`src/rtl/uart_word_tx_if.sv`:
```
// ---------------------------------------------------------------------------
// uart_word_tx_if
//
// Bundles the word handshake and the serial-side status of uart_word_tx.
//
// Signals:
//   in_data   word to transmit (WORD_W bits), held by the source until taken
//   in_valid  source has a word ready
//   in_ready  transmitter can take a word (only while idle)
//   uart_txd  serial line, idle high
//   busy      a word is in flight
//   tx_done   one-cycle pulse when the final bit of a word has completed
//
// Modports:
//   master    word source side (drives in_data/in_valid)
//   slave     transmitter side (drives everything else)
// ---------------------------------------------------------------------------
interface uart_word_tx_if #(
    parameter int WORD_W = 64
);
    logic [WORD_W-1:0] in_data;
    logic              in_valid;
    logic              in_ready;
    logic              uart_txd;
    logic              busy;
    logic              tx_done;

    modport master (
        output in_data,
        output in_valid,
        input  in_ready,
        input  uart_txd,
        input  busy,
        input  tx_done
    );

    modport slave (
        input  in_data,
        input  in_valid,
        output in_ready,
        output uart_txd,
        output busy,
        output tx_done
    );
endinterface

```
`src/rtl/uart_word_tx.sv`:
```
// ---------------------------------------------------------------------------
// uart_word_tx
//
// Takes a WORD_W-bit word through a valid/ready handshake and sends it as
// WORD_W/8 back-to-back 8N1 frames, least-significant byte first, bit 0 of
// each byte first. GAP_BITS idle bit-times follow every stop bit, including
// the one of the last byte. tx_done pulses for one cycle as the line returns
// to idle, which is also the first cycle a new word can be accepted.
//
// Parameters:
//   CLK_F     system clock in Hz
//   UART_BPS  baud rate
//   CLK_GOAL  clocks per bit (>= 2)
//   WORD_W    word width, multiple of 8, 8..256
//   GAP_BITS  idle bit-times after every byte, 0..15
//
// Ports:
//   clk       system clock, rising edge
//   rst       synchronous active-high reset
//   bus       uart_word_tx_if.slave (in_data, in_valid, in_ready,
//             uart_txd, busy, tx_done)
//
// Optional feature:
//   UART_PARITY_EN  when defined, an even-parity bit follows the data bits
//                   (11-bit frames); otherwise frames are plain 8N1.
// ---------------------------------------------------------------------------
module uart_word_tx #(
    parameter int CLK_F    = 50_000_000,
    parameter int UART_BPS = 115200,
    parameter int CLK_GOAL = CLK_F / UART_BPS,
    parameter int WORD_W   = 64,
    parameter int GAP_BITS = 0
) (
    input  logic          clk,
    input  logic          rst,
    uart_word_tx_if.slave bus
);

    localparam int NBYTES = WORD_W / 8;
    localparam int BYTE_W = (NBYTES > 1) ? $clog2(NBYTES) : 1;
    localparam int CNT_W  = (CLK_GOAL > 1) ? $clog2(CLK_GOAL) : 1;

    localparam logic [CNT_W-1:0]  CNT_LAST  = CNT_W'(CLK_GOAL - 1);
    localparam logic [BYTE_W-1:0] BYTE_LAST = BYTE_W'(NBYTES - 1);
    localparam logic [3:0]        GAP_LAST  = 4'(GAP_BITS - 1);

`ifdef UART_PARITY_EN
    typedef enum logic [2:0] {
        IDLE, START, DATA, PARITY, STOP, GAP
    } state_t;
`else
    typedef enum logic [2:0] {
        IDLE, START, DATA, STOP, GAP
    } state_t;
`endif

    state_t              state_q, state_d;
    logic [WORD_W-1:0]   shift_q, shift_d;
    logic [CNT_W-1:0]    baud_cnt_q, baud_cnt_d;
    logic [2:0]          bit_idx_q, bit_idx_d;
    logic [BYTE_W-1:0]   byte_idx_q, byte_idx_d;
    logic [3:0]          gap_cnt_q, gap_cnt_d;
    logic                txd_q, txd_d;
    logic                done_q, done_d;
`ifdef UART_PARITY_EN
    logic                par_q, par_d;
`endif

    logic                baudWrap;
    logic                byteDone;

    // Next-state logic. Every transition happens on the last clock of a
    // bit-time. The shift register moves one bit per data bit-time, so after
    // eight of them the next byte already sits in the low bits. The line
    // level is computed from the next state so uart_txd can be registered.
    always_comb begin
        state_d    = state_q;
        shift_d    = shift_q;
        baud_cnt_d = baud_cnt_q;
        bit_idx_d  = bit_idx_q;
        byte_idx_d = byte_idx_q;
        gap_cnt_d  = gap_cnt_q;
        done_d     = 1'b0;
        txd_d      = 1'b1;
        byteDone   = 1'b0;
`ifdef UART_PARITY_EN
        par_d      = par_q;
`endif

        baudWrap = (baud_cnt_q == CNT_LAST);
        if (state_q != IDLE) begin
            baud_cnt_d = baudWrap ? '0 : baud_cnt_q + CNT_W'(1);
        end

        case (state_q)
            IDLE: begin
                if (bus.in_valid) begin
                    state_d    = START;
                    shift_d    = bus.in_data;
                    baud_cnt_d = '0;
                    bit_idx_d  = '0;
                    byte_idx_d = '0;
                end
            end
            START: begin
                if (baudWrap) begin
                    state_d   = DATA;
                    bit_idx_d = '0;
`ifdef UART_PARITY_EN
                    par_d     = 1'b0;
`endif
                end
            end
            DATA: begin
                if (baudWrap) begin
                    shift_d = shift_q >> 1;
`ifdef UART_PARITY_EN
                    par_d   = par_q ^ shift_q[0];
`endif
                    if (bit_idx_q == 3'd7) begin
`ifdef UART_PARITY_EN
                        state_d = PARITY;
`else
                        state_d = STOP;
`endif
                    end else begin
                        bit_idx_d = bit_idx_q + 3'd1;
                    end
                end
            end
`ifdef UART_PARITY_EN
            PARITY: begin
                if (baudWrap) begin
                    state_d = STOP;
                end
            end
`endif
            STOP: begin
                if (baudWrap) begin
                    if (GAP_BITS > 0) begin
                        state_d   = GAP;
                        gap_cnt_d = '0;
                    end else begin
                        byteDone = 1'b1;
                    end
                end
            end
            GAP: begin
                if (baudWrap) begin
                    if (gap_cnt_q == GAP_LAST) begin
                        byteDone = 1'b1;
                    end else begin
                        gap_cnt_d = gap_cnt_q + 4'd1;
                    end
                end
            end
            default: begin
                state_d = IDLE;
            end
        endcase

        // End of a byte's trailing idle: either start the next byte or
        // finish the word and raise the completion pulse.
        if (byteDone) begin
            if (byte_idx_q == BYTE_LAST) begin
                state_d = IDLE;
                done_d  = 1'b1;
            end else begin
                state_d    = START;
                byte_idx_d = byte_idx_q + BYTE_W'(1);
            end
        end

        case (state_d)
            START:   txd_d = 1'b0;
            DATA:    txd_d = shift_d[0];
`ifdef UART_PARITY_EN
            PARITY:  txd_d = par_d;
`endif
            default: txd_d = 1'b1;
        endcase
    end

    // State and datapath registers; reset drops any word in flight.
    always_ff @(posedge clk) begin
        if (rst) begin
            state_q    <= IDLE;
            shift_q    <= '0;
            baud_cnt_q <= '0;
            bit_idx_q  <= '0;
            byte_idx_q <= '0;
            gap_cnt_q  <= '0;
            txd_q      <= 1'b1;
            done_q     <= 1'b0;
`ifdef UART_PARITY_EN
            par_q      <= 1'b0;
`endif
        end else begin
            state_q    <= state_d;
            shift_q    <= shift_d;
            baud_cnt_q <= baud_cnt_d;
            bit_idx_q  <= bit_idx_d;
            byte_idx_q <= byte_idx_d;
            gap_cnt_q  <= gap_cnt_d;
            txd_q      <= txd_d;
            done_q     <= done_d;
`ifdef UART_PARITY_EN
            par_q      <= par_d;
`endif
        end
    end

    assign bus.uart_txd = txd_q;
    assign bus.busy     = (state_q != IDLE);
    assign bus.in_ready = (state_q == IDLE);
    assign bus.tx_done  = done_q;

endmodule

```
`src/flat_wrapper.sv`:
```
// flat-port wrapper written by rule: the top's interface ports become plain ports
module uart_word_tx_flat 
#(
    parameter int CLK_F    = 50_000_000,
    parameter int UART_BPS = 115200,
    parameter int CLK_GOAL = CLK_F / UART_BPS,
    parameter int WORD_W   = 64,
    parameter int GAP_BITS = 0
)
  (clk, rst, bus_in_data, bus_in_valid, bus_in_ready, bus_uart_txd, bus_busy, bus_tx_done);
  uart_word_tx_if #(.WORD_W(WORD_W)) bus_i ();
  input  logic clk;
  input  logic rst;
  input wire logic [$bits(bus_i.in_data)-1:0] bus_in_data;
  input wire logic [$bits(bus_i.in_valid)-1:0] bus_in_valid;
  output wire logic [$bits(bus_i.in_ready)-1:0] bus_in_ready;
  output wire logic [$bits(bus_i.uart_txd)-1:0] bus_uart_txd;
  output wire logic [$bits(bus_i.busy)-1:0] bus_busy;
  output wire logic [$bits(bus_i.tx_done)-1:0] bus_tx_done;
  assign bus_i.in_data = bus_in_data;
  assign bus_i.in_valid = bus_in_valid;
  assign bus_in_ready = bus_i.in_ready;
  assign bus_uart_txd = bus_i.uart_txd;
  assign bus_busy = bus_i.busy;
  assign bus_tx_done = bus_i.tx_done;
  uart_word_tx #(.CLK_F(CLK_F), .UART_BPS(UART_BPS), .CLK_GOAL(CLK_GOAL), .WORD_W(WORD_W), .GAP_BITS(GAP_BITS)) u_core (.clk(clk), .rst(rst), .bus(bus_i));
endmodule
```
`config.mk`:
```
export PLATFORM = ihp-sg13g2
export DESIGN_NAME = uart_word_tx_flat
export DESIGN_NICKNAME = d
export VERILOG_FILES = /design/src/rtl/uart_word_tx_if.sv /design/src/rtl/uart_word_tx.sv /design/src/flat_wrapper.sv
export SDC_FILE = /design/constraint.sdc
export NUM_CORES = 1
export LEC_CHECK = 0
export BUFFER_PORTS_ARGS = -buffer_cell sg13g2_buf_4
export CAP_MARGIN = 15
export CORE_MARGIN = 25
export CORE_UTILIZATION = 61
export CTS_CLUSTER_DIAMETER = 120
export DETAILED_ROUTE_END_ITERATION = 12
export PLACE_DENSITY = 0.87
export SYNTH_ARGS = -nofsm -noshare
export SYNTH_HDL_FRONTEND = slang
export SYNTH_SLANG_ARGS = --single-unit
```
`constraint.sdc`:
```
create_clock -name clk -period 3.8 [get_ports clk]
set_input_delay 0.38 -clock clk [delete_from_list [all_inputs] [get_ports clk]]
set_output_delay 0.38 -clock clk [all_outputs]
set_load 0.05 [all_outputs]
```
Word level (Yosys, flattened, before mapping)
Cells that the tools add are included.
W data, S select, Z words.
- add/sub/neg operators: 4
- eq/ne operators: 14
- mux-type cells: 29
- bitwise logic cells: 2
- reductions and logical operators: 9
- operator list (operator ; number):
    $mux W64 ; 2
    $pmux W64 S2 ; 1
    $mux W3 ; 13
    $mux W9 ; 4
    $pmux W3 S4 ; 1
    $add A9 B1 Y9 const B ; 1
    $eq A3 B2 Y1 const B ; 3
    $eq A3 B3 Y1 const B ; 3
    $eq A9 B9 Y1 const B ; 1
    $pmux W3 S3 ; 1
    $add A3 B1 Y3 const B ; 2
    $eq A3 B1 Y1 const B ; 2
    $reduce_and A3 Y1 ; 2
    $reduce_bool A3 Y1 ; 2
    $mux W1 ; 5
    $reduce_and A5 Y1 ; 1
    $add A4 B1 Y4 const B ; 1
    $eq A4 B4 Y1 const B ; 1
    $ne A2 B1 Y1 const B ; 2
    $ne A2 B2 Y1 const B ; 2
    $pmux W1 S2 ; 2
    $reduce_or A2 Y1 ; 2
    $logic_not A3 Y1 ; 1
    $not A1 Y1 ; 2
    $reduce_bool A2 Y1 ; 1
- bits in registers: 88
- input bits: 67
- output and inout port bits: 4
- logic and storage cells: 67

Depth between registers and ports, before layout
Gate-level depths: netlist (run 1).
- depth in word-level cells: 7
- mapped depth: 9

Worst setup path before layout (run 1)
No wires, ideal clock.
- path type: register to register
- start: reg u_core.baud_cnt_q[4]
- end: reg u_core.txd_q (netlist: u_core.bus.uart_txd)
- setup time: 123 ps
- data arrival time: 1153 ps
- required time: 3677 ps
- path slack: 2524 ps
- stages on the path, launching flop included: 8
- buffers on the path: 1
- cell sequence: dfrbpq_1 > and4_1 > nand3_1 > buf_4 > nor3_2 > mux2_2 > a221oi_1 > o21ai_1
- longest elaborated chain between the ends: 6
- elaborated cells between the ends (all ways): 13
- those cells by class: eq/ne (3); mux (10)
- RTL lines (element ; RTL line ; RTL):
    start, declared ; uart_word_tx.sv:59 ; logic [CNT_W-1:0] baud_cnt_q, baud_cnt_d;
    start signal, assigned ; uart_word_tx.sv:201 ; baud_cnt_q <= baud_cnt_d;
    $eq A9 B9 Y1 (*) ; uart_word_tx.sv:90 ; baudWrap = (baud_cnt_q == CNT_LAST);
    $mux W3 (tied with other cells) ; uart_word_tx.sv:106 ; if (baudWrap) begin
    $pmux W3 S4 or $pmux W1 S2 (tied branches) ; uart_word_tx.sv:95 ; case (state_q)
    $mux W3 ; uart_word_tx.sv:164 ; if (byteDone) begin
    $eq A3 B2 Y1 or $eq A3 B1 Y1 (tied branches) ; uart_word_tx.sv:174 ; case (state_d)
    $pmux W1 S2 (*) ; uart_word_tx.sv:174 ;
    end signal, assigned ; uart_word_tx.sv:205 ; txd_q <= txd_d;
    end, declared ; uart_word_tx.sv:63 ; logic txd_q, txd_d;
Mark *: on every way between the ends. The rest lies on a longest branch, timed or not. The select of a mux whose other input is x is not followed.
A chain may end at the register's enable or synchronous reset.

Worst setup path in the final report (run 1)
- start: reg u_core.baud_cnt_q[0]
- end: reg u_core.shift_q[50]
- longest elaborated chain between the ends: 3
- RTL lines (element ; RTL line ; RTL):
    $eq A9 B9 Y1 ; uart_word_tx.sv:90 ;
    $ne A2 B1 Y1 (no source line) ; -- ;
    $reduce_and A3 Y1 (no source line) ; -- ;
    end signal, assigned ; uart_word_tx.sv:200 ; shift_q <= shift_d;
    end, declared ; uart_word_tx.sv:58 ; logic [WORD_W-1:0] shift_q, shift_d;
No other way between the ends.

==> results.txt, run 1 <==
- Run status: finished, violations left
* Failing checks: max-fanout violations
* Cell area after synthesis: 8020 µm²
* Later-pin clock latency in the skew report: 330 ps
- The routed design uses 465 µm of Metal4 wire.
- The clock drives 88 sinks.
- Input and output buffers added on the ports amount to 70.
- Between clock sinks in the finished design, the worst skew comes to 5.22 ps.
- Total power divided by cell area: 205 nW/µm²
- The H-tree was split into 4 levels.
- Sequential cells were found to cover 53.8% of the synthesized design area.
* Number of antenna violations at the first check in global routing: 0
- The number of global-route vias before repair is 3778.
- Highest ir drop seen on vdd: 6.03 mV
- In the detailed route, the total length drawn on Metal3 is 6010 µm.
- After legalization and detailed placement, the total HPWL measured 11600 µm.
- FILL cells: 521
- In the synthesized netlist the dominant register cell turns out to be sg13g2_dfrbpq_1.
* Overall die height: 165 µm
* Number of setup violations in the final report: 0
- Crit end category: flop
* Post-detailed-route wirelength per cell: 23.0 µm
* Aggregate routed wire length: 14600 µm
- Average instance area after synthesis: 17.9 µm²
- The worst path uses 53.2% of the clock period.
* Element type at the critical path start: flop
- Static leakage: 0.228 µW
- Placed cell areas: 9330 µm²
- Before antenna repair, the detailed router went through 4 iterations.
- Warnings from Yosys: 1
- Clock buffer depth: 2
- The floorplan has 29 rows.
- Maximum number of pins on one net before global-route repair: 17
* Dpl ws: 1780 ps
- For the pin with the worst max-slew slack, the measured transition is 387 ps.
- Clock-pin slew on the worst setup and hold paths: 30 ps
- Die area: 27100 µm²
* Global placement routability congestion: 0.537
- Post_cts resized: 0
* Required time worst endpoint: 4000 ps
- Setup slack on the critical path of the routed design comes to 1780 ps.
* Proportion of power drawn by flip-flops and latches: 65.6%
- In the final routing, the length of wire on Metal2 measures 8090 µm.
* Layout net count: 698
* Number of max-fanout violations in the final report: 1
* Share of final-layout standard cells stronger than drive strength 1: 16.0%
- Area of the core: 12500 µm²
* Unrepaired setup endpoints after global routing: no
- In the layout the commonest cells are sg13g2_dfrbpq_1, sg13g2_tiehi, sg13g2_a21oi_1.
- TritonCTS clock tree: done
- Summing all non-filler instances in the final layout gives an area of 9760 µm².
- Of all nets on the critical path, the largest fanout is 8.
- Buffers inserted to repair hold after CTS numbered 0.
- The detailed router placed 3754 vias in this run.
- The area growth from synthesis to layout is 21.8%.
* Die width: 165 µm
* Number of top-level design ports: 71
- In the final layout, the multi-input gates occupy 3020 µm².
- Number of standard cells after synthesis: 449
- The design received a total of 0 well taps at floorplan.
* Total negative setup slack: 0 ps
- Net switching is 15.8% of the power.
* Remaining routing DRC violations: 0
- Number of slew-limit violations in the final report: 0
- Initial standard-cell utilization of the core: 64.3%
- Count of state elements after synthesis: 88
- The number of setup buffers added after CTS is 0.
- Registers take 4310 µm².
* Total clock buffers created by CTS: 17
- The clock network is responsible for 27.6% of the overall power.
- In the global route stage, overall resource usage came out at 7.78%.
* Final Critical Period: 2020 ps
- The setup path with the least slack is of type reg -> reg.
* Hold Fails Final Rpt: 0
* Total inserted antenna cells: 0
- Maximum operating frequency: 494 MHz
- Final antenna-violating net count: 0
- Worst endpoint data arrival time: 2230 ps
- Dividing the detail-routed via count by the number of cells gives 5.89.
- The tool flagged a number of max-cap violations equal to 0.
* Total internal power: 1690 µW
* Library cells used by synthesis: 36
* Max-slew headroom: 84.6%
- Grt total ovfl: 0
* Root buffer cell: sg13g2_buf_4
- Min-Delay Path Class: in -> reg
- The share of total power dissipated in combinational logic is 6.8%.
* Switching power: 317 µW
* Starting DRT DRC Count: 251
* First-pass GRT wire length: 23900 µm
-- routing by layer --
| metal | share of wire (%) | global-route usage (%) | vias to the layer above |
|---|---|---|---|
| Metal5 | 0.40 | 0 | - |
| Metal2 | 55 | 20.9 | 1691 |
| Metal1 | - | - | 1964 |
| Metal4 | 3.2 | 0 | 6 |
| Metal3 | 41 | 11.3 | 93 |
-- worst paths after layout --
check	start	to	cells past startpoint	slack, ps
hold reg to reg	u_core.shift_q[33]$_SDFFE_PP0P_	u_core.shift_q[33]$_SDFFE_PP0P_	2	300
hold / removal	rst	u_core.shift_q[55]$_SDFFE_PP0P_	2	220
setup reg to reg	u_core.baud_cnt_q[0]$_SDFF_PP0_	u_core.shift_q[50]$_SDFFE_PP0P_	8	1780
setup / recovery	u_core.baud_cnt_q[0]$_SDFF_PP0_	u_core.shift_q[50]$_SDFFE_PP0P_	8	1780
-- logic make-up (layout without fill, tap and decap cells) --
family          count (synthesis)  after routing  share of synthesized area, %
mux                             3              3                         0.702
flops                          88             88                          53.8
xor+xnor                        5              5                         0.906
compound gates                161            161                          19.9
buf+inv                        43            144                          8.51
other cells                     1             88                        0.0906
simple gates                  148            148                          16.1
-- Yosys cell counts, types with 2 or more instances --
master,count,area share (%)
sg13g2_o21ai_1,13,1.5
sg13g2_a21o_1,2,0.32
sg13g2_nand2_1,63,5.7
sg13g2_nand2b_1,3,0.34
sg13g2_nand4_1,3,0.41
sg13g2_and2_1,7,0.79
sg13g2_or2_1,3,0.34
sg13g2_nand3_1,12,1.4
sg13g2_nor3_1,7,0.79
sg13g2_a21oi_1,80,9.1
sg13g2_buf_2,8,0.91
sg13g2_buf_1,13,1.2
sg13g2_xor2_1,4,0.72
sg13g2_buf_16,6,3.4
sg13g2_nand3b_1,4,0.63
sg13g2_and4_1,3,0.54
sg13g2_buf_8,8,2.4
sg13g2_dfrbpq_1,88,54
sg13g2_and3_1,4,0.63
sg13g2_nor3_2,2,0.41
sg13g2_nor2b_1,11,1.2
sg13g2_inv_1,6,0.41
sg13g2_mux2_1,2,0.45
sg13g2_nand2_2,9,1.2
sg13g2_nor2_1,14,1.3
sg13g2_a22oi_1,64,8.7
-- area by class of cell --
cell class	instances	share of cell area, %
flip-flops and latches	88	44.2
multi-input cells	317	30.9
repair buffers	112	13.5
tie cells	88	6.54
clock buffers	17	4.01
clock inverters	8	0.446
inverters	7	0.409
-- state kept, by name, indices dropped and copies added (netlist names) --
signal	flops
u_core.state_q	3
u_core.bus.uart_txd	1
u_core.byte_idx_q	3
u_core.bit_idx_q	3
u_core.gap_cnt_q	4
u_core.baud_cnt_q	9
u_core.bus.tx_done	1
u_core.shift_q	64
-- power groups by stage --
stage	Sequential, µW	Clock, µW	Combinational (µW)
finish	1310	554	137
global placement	1330	0	130
detailed placement	1330	0	134
CTS	1310	565	135
floorplan	1320	0	93.0
global route	1320	602	152
-- critical path, cell delays in order (launching register included) --
cell and delay [ps]:
sg13g2_dfrbpq_1 230, sg13g2_nor2b_1 190, sg13g2_nand3_1 370, sg13g2_nor3_2 410, sg13g2_nor2_2 170, sg13g2_buf_1 170
sg13g2_buf_1 190, sg13g2_nand2_1 80, sg13g2_a21oi_1 80
-- stage by stage --
stage	std cells	power (µW)	hold slack, ps	utilization [%]
detailed placement	612	1460	291	74.8
floorplan	536	1420	269	-
CTS	637	2010	209	78.3
finish	637	2000	218	78.3
global placement	612	1460	283	74.8
global route	637	2070	186	78.3
Power figures use the tool's default switching activity.
==> inputs of run 2 (changes only) <==
CORE_UTILIZATION = 57   (was 61)
PLACE_DENSITY = 0.82   (was 0.87)
clock period = 1.95 ns   (was 3.8 ns; I/O delays follow)
==> run 2 against run 1 <==
The run still ends with max-fanout violations unresolved; cell count grew 1.3%; core utilization shrank 4.9 points; flip-flop and latch count is the same; wire length grew 3.1%; maximum frequency grew 22%; via count grew 0.48%; setup slack lost 1500 ps; worst hold slack lost 190 ps; clock skew shrank 2.5 ps; critical path depth is the same; sequential share of layout area shrank 0.26 points; combinational power grew 99%; critical endpoint is now u_core.shift_q[14]$_SDFFE_PP0P_.
==> results.txt, run 2 (synthesis results as in run 1) <==
- Number of slew-limit violations in the final report: 0
- Clock-pin slew was measured on the worst setup and hold paths at 30 ps.
- At the later pin of the worst-skew pair, clock insertion delay measures 330 ps.
- 71 I/O pins were placed.
- FILL cells: 607
- Via density per instance: 5.85
- The tree is rooted in a sg13g2_buf_4.
* Hold Path Depth: 2
- Worst reg2reg setup slack: 300 ps
- For this run, design rule violations remaining after detail routing come to 0.
* Global-route total usage across every layer: 7.27%
- Element type at the critical path start: flop
- The endpoint identified for the worst register-to-register timing path is u_core.shift_q[14]$_SDFFE_PP0P_.
- Length in cells of the worst reg-to-reg path: 8
- Among all stages on the critical path, the largest delay is contributed by sg13g2_dfrbpq_1.
* Total power divided by cell area: 398 nW/µm²
- The floorplan has 30 rows.
- The worst hold path terminates at u_core.shift_q[8]$_SDFFE_PP0P_.
- The number of antenna diodes in the final layout is 0.
- The critical path runs through a total of 8 cells.
* DPL Wire Length: 12000 µm
- Multi-input gate area in the final layout: 3020 µm²
* Share of final-layout standard cells stronger than drive strength 1: 15.8%
- The number of hold-slack violations in the final timing report was 0.
* Commonest non-fill, non-tap cells in the layout: sg13g2_dfrbpq_1, sg13g2_tiehi, sg13g2_a21oi_1
- Wire segments on Metal4 add up to 408 µm in the final route.
* Grt total ovfl: 0
- Once the clock tree was built, the resizer swapped 0 gates to a different size.
- Global placement routability congestion: 0.508
* Category of cells accounting for the largest share of critical-path delay: buffers and inverters
- Setup skew after layout: 2.71 ps
* Routed length on Metal3: 6140 µm
* Count of max-cap constraint violations: 0
- Unrepaired setup endpoints after global routing: no
- Worst path buffer plus inverter count: 3
* Max-slew headroom: 89.6%
- Number of max-fanout violations in the final report: 1
- Initial standard-cell utilization of the core: 59.9%
* Overall die height: 169 µm
* Number of antenna violations at the first check in global routing: 0
- Setup violations remaining at the end of the flow were counted as 0.
- TritonCTS built the clock tree.
- The largest registers in the layout are u_core.shift_q x64, u_core.baud_cnt_q x9, u_core.gap_cnt_q x4.
- Aggregate routed wire length: 15100 µm
* Total clock buffers created by CTS: 17
- During tapcell insertion the tool placed 0 well taps.
* Die width: 169 µm
* Highest ir drop seen on vdd: 8.44 mV
* Final antenna-violating net count: 0
* Final Critical Period: 1650 ps
- Layout net count: 706
- Failing checks: max-fanout violations
- Max FO, Critical Path: 8
- Maximum operating frequency: 605 MHz
* Register with the highest flop count: u_core.shift_q
- The startpoint identified for the worst register-to-register timing path is u_core.baud_cnt_q[4]$_SDFF_PP0_.
- Summing all flip-flop and latch instances after layout gives 4310 µm².
- In this run the worst hold path is classified as in -> reg.
- In this run the tool buffered the top-level ports with 70 buffer cells.
- Largest incremental delay on the critical path: 220 ps
- The H-tree generated during clock tree synthesis spans 4 levels.
- Pre-antenna DRT Iters: 4
- The number of global-route vias before repair came to 3770.
- From synthesis to final layout, the design area changed by 22.5%.
* Overall via count from detail_route: 3772
- Total negative setup slack: 0 ps
* Clock buffer depth: 2
- STA classifies the critical path endpoint as a flop.
- Clock Sinks: 88
- The register with the most flip-flops in the layout has 64 of them.
* Transition at the pin with the smallest max-transition slack: 260 ps
* Ordered list of cells on the worst path: and4_1 > nand3_1 > nor3_2 > buf_1 > buf_1 > buf_1 > a22oi_1 > a21oi_1
- Total power after layout: 3910 µW
* Critical Path Most Common Cell: sg13g2_buf_1
- Hold path startpoint: rst
- For this design, the CTS-stage hold fixing added 0 buffers.
* Maximum number of pins on one net before global-route repair: 17
- Post-CTS setup buffer count: 0
- The detailed router put a total of 8510 µm of wire on Metal2.
- Post-detailed-route wirelength per cell: 23.4 µm
* Worst Path Class, Setup: reg -> reg
- Data on the critical path is required at its endpoint by 2150 ps.
* Final period util: 84.7%
- Starting DRT DRC Count: 210
* Worst endpoint data arrival time: 1850 ps
* First-pass GRT wire length: 24100 µm
* Area of the core: 13400 µm²
- The analysis attributes to cell leakage a power of 0.281 µW.
- The floorplan step defined a die boundary enclosing 28400 µm².
- Run status: finished, violations left
## run 2: cell types whose count changed in the layout (fill, tap and decap cells not counted), sizes merged
cell	previous run	this run
buf	129	137
## run 2: worst max-delay path by stage
| stage | start | end |
|---|---|---|
| after floorplan | u_core.baud_cnt_q[4]$_SDFF_PP0_ | u_core.bus.uart_txd$_SDFF_PP1_ |
| after global placement | u_core.baud_cnt_q[0]$_SDFF_PP0_ | u_core.shift_q[28]$_SDFFE_PP0P_ |
| after detailed placement | u_core.baud_cnt_q[0]$_SDFF_PP0_ | u_core.shift_q[16]$_SDFFE_PP0P_ |
| after CTS | u_core.baud_cnt_q[0]$_SDFF_PP0_ | u_core.shift_q[16]$_SDFFE_PP0P_ |
| after global routing | u_core.baud_cnt_q[0]$_SDFF_PP0_ | u_core.shift_q[16]$_SDFFE_PP0P_ |
| final | u_core.baud_cnt_q[4]$_SDFF_PP0_ | u_core.shift_q[14]$_SDFFE_PP0P_ |
## run 2: cell type report
type	count	share of cell area [%]
flip-flops and latches	88	43.9
multi-input cells	317	30.7
repair buffers	120	14.0
tie cells	88	6.50
clock buffers	17	3.99
clock inverters	8	0.443
inverters	7	0.407
## run 2: metal layers
| layer | track usage [%] | part of all wire [%] | vias up |
|---|---|---|---|
| Metal1 | - | - | 1973 |
| Metal2 | 19.7 | 56 | 1711 |
| Metal3 | 10.4 | 41 | 86 |
| Metal4 | 0 | 2.7 | 2 |
| Metal5 | 0 | 0.11 | - |
## run 2: per-stage QoR
stage / instances / util (%) / setup slack (ps) / hold WS, ps / cell area [µm²]
2_1_floorplan: 536 / - / 674 / 269 / 8650
3_3_place_gp: 620 / 70.1 / 431 / 280 / 9380
3_5_place_dp: 620 / 70.1 / 341 / 287 / 9380
4_1_cts: 645 / 73.3 / 302 / 24.3 / 9820
5_1_grt: 645 / 73.3 / 148 / 16.5 / 9820
6_report: 645 / 73.3 / 298 / 28.2 / 9820
## run 2: report_power, final
part	internal (µW)	switching [µW]
Clock	630	449
Sequential	2530	28.2
Combinational	128	144
==> inputs of run 3 (changes only) <==
clock period = 1.6 ns   (was 1.95 ns; I/O delays follow)
==> run 3 against run 2 <==
Highest routed layer is now Metal4; the flow still finishes with violations (max-fanout violations); sequential share of layout area fell by 0.45 points; die area did not move; worst hold slack improved by 19 ps; critical path type unchanged; critical endpoint is now u_core.shift_q[34]$_SDFFE_PP0P_.
==> results.txt, run 3 (synthesis results as in run 1) <==
- Later-pin clock latency in the skew report: 330 ps
- Min-Delay Path Class: in -> reg
* Transition at the pin with the smallest max-transition slack: 277 ps
- Metal2 layer wirelength in the final routing: 8080 µm
- Of the available clock period, the critical path in the final layout requires 91.8%.
- The die covers 28400 µm².
- DPL Wire Length: 11800 µm
* Largest incremental delay on the critical path: 220 ps
- In this run the power density over the cells is 482 nW/µm².
- The number of antenna diodes in the final layout is 0.
- With fillers left out, the area of the finished cells amounts to 9920 µm².
- Wires add up to 14800 µm.
- Worst endpoint data arrival time: 1670 ps
- Placed cell areas: 9440 µm²
- Using the TritonRoute via totals, the vias-per-cell ratio works out to 5.76.
- The detail route stage leaves a number of antenna-violating nets equal to 0.
- Overall die height: 169 µm
- The number of global-route vias before repair is 3840.
- Worst path buffer plus inverter count: 3
- The initial antenna violation count is 0.
- Required time worst endpoint: 1800 ps
* Run status: finished, violations left
- The initialized floorplan defines 30 standard-cell rows.
* Starting DRT DRC Count: 217
- Largest register FFs: 64
- Category of cells accounting for the largest share of critical-path delay: simple AND/OR/NAND/NOR gates
- The count of cells in the finished layout, fillers not included, comes to 650.
- The filler cells instantiated in the layout total 596.
- Across the placement rows, the number of tap cells is 0.
* Area of the core: 13400 µm²
- The initial utilization of the core area, before any placement, comes to 59.9%.
- Clock-pin slew on the worst setup and hold paths: 40 ps
- The congestion estimate from routability-driven global placement came to 0.513.
- The die is 169 µm wide.
* Area growth from synthesis to layout: 23.8%
- TritonCTS built the clock tree.
* Share of final-layout standard cells stronger than drive strength 1: 17.1%
* Metal4 layer wire length in the routed design: 459 µm
- Pre-antenna DRT Iters: 4
* Number of max-fanout violations in the final report: 1
- In this run the tool buffered the top-level ports with 70 buffer cells.
- Routed length on Metal3: 6270 µm
- Root buffer cell: sg13g2_buf_4
- The worst-case IR drop observed on VDD is 11.7 mV.
* Reg-to-reg critical path startpoint: u_core.baud_cnt_q[4]$_SDFF_PP0_
- Clock skew on the completed layout was measured at 6.74 ps.
* Hold Fails Final Rpt: 0
* Final Critical Period: 1470 ps
- In this run the tightest slew margin relative to its limit is 89.0%.
- Library cell contributing the largest single delay on the critical path: sg13g2_dfrbpq_1
* Count of max-cap constraint violations: 0
* Global-route total usage across every layer: 7.25%
- Number of setup violations in the final report: 0
* Crit end category: flop
- Along the worst path, the maximum fanout reaches 8.
- Element type at the critical path start: flop
- Entering global routing, the biggest net connects 17 pins.
- The most critical setup path has its startpoint at u_core.baud_cnt_q[4]$_SDFF_PP0_.
- The setup path with the least slack is of type reg -> reg.
- Commonest non-fill, non-tap cells in the layout: sg13g2_dfrbpq_1, sg13g2_tiehi, sg13g2_a21oi_1
- The critical path goes through and4_1 > nand3_1 > nor3_2 > buf_2 > buf_8 > buf_1 > a22oi_1 > a21oi_1.
* Number of cells in the design after placement: 622
* Overall via count from detail_route: 3742
- First-pass GRT wire length: 24100 µm
- Clock Sinks: 88
- Clock buffer depth: 2
- Dividing the detail-routed wire length by the instance count gives 22.8 µm.
* Biggest registers after layout: u_core.shift_q x64, u_core.baud_cnt_q x9, u_core.gap_cnt_q x4
- The final reports fail on max-fanout violations.
- In the routed design, unresolved DRC markers number 0.
* Hold path startpoint: bus_in_data[49]
* Layout net count: 711
* Number of top-level design ports: 71
- Counting flops per register, the top entry is u_core.shift_q.
- In this run, CTS created clock tree buffers numbering 17.
- The max-slew violation total from the final report is 0.
- Grt total ovfl: 0
- Maximum operating frequency: 681 MHz
- Cells fill 74.1% of the core in the end.
* Total number of H-tree levels: 4
* Static leakage: 0.278 µW
run 3: power breakdown:
group          switching [µW]  total [µW]  internal [µW]
combinational             176         340            163
clock                     550        1320            768
sequential               33.9        3120           3090
run 3: path summary, 6_finish.rpt:
path,endpoint,slack [ps],cells after the start
hold reg to reg,u_core.gap_cnt_q[3]$_SDFFE_PP0P_,290,2
hold / removal,u_core.shift_q[49]$_SDFFE_PP0P_,50,3
setup reg to reg,u_core.shift_q[34]$_SDFFE_PP0P_,130,8
setup / recovery,u_core.shift_q[34]$_SDFFE_PP0P_,130,8
run 3: repair_timing:
action | in CTS | in global routing
gates resized for setup | 0 | 3
setup endpoints to repair | 0 | 20
setup buffers | 0 | 1
hold buffers | 2 | 0
hold endpoints to repair | 6 | 0
run 3: per-layer routing:
metal,part of all wire (%),global-route usage (%)
Metal2,55,19.1
Metal4,3.1,0.0630
Metal5,0,0
Metal3,42,10.8
run 3: cell type report:
class | instances | area, µm² | area share (%)
clock buffers | 17 | 392 | 3.95
clock inverters | 8 | 43.5 | 0.439
inverters | 7 | 39.9 | 0.402
multi-input cells | 317 | 3020 | 30.4
flip-flops and latches | 88 | 4310 | 43.5
tie cells | 88 | 639 | 6.44
repair buffers | 125 | 1480 | 14.9
run 3: through the flow:
stage / hold WS (ps) / worst slack, ps / power (µW) / setup TNS, ps
floorplan: 266 / 324 / 3360 / 0
global placement: 285 / 192 / 3470 / 0
detailed placement: 290 / 129 / 3480 / 0
CTS: 27.7 / 64.2 / 4810 / 0
global route: 12.3 / -1.73 / 4940 / -1.73
finish: 47.5 / 131 / 4780 / 0
run 3: worst min-delay path: cells and delay by family:
family                 cells  cell delay [ps]
AOI/OAI and AO/OA          2              130
buffers and inverters      1               60
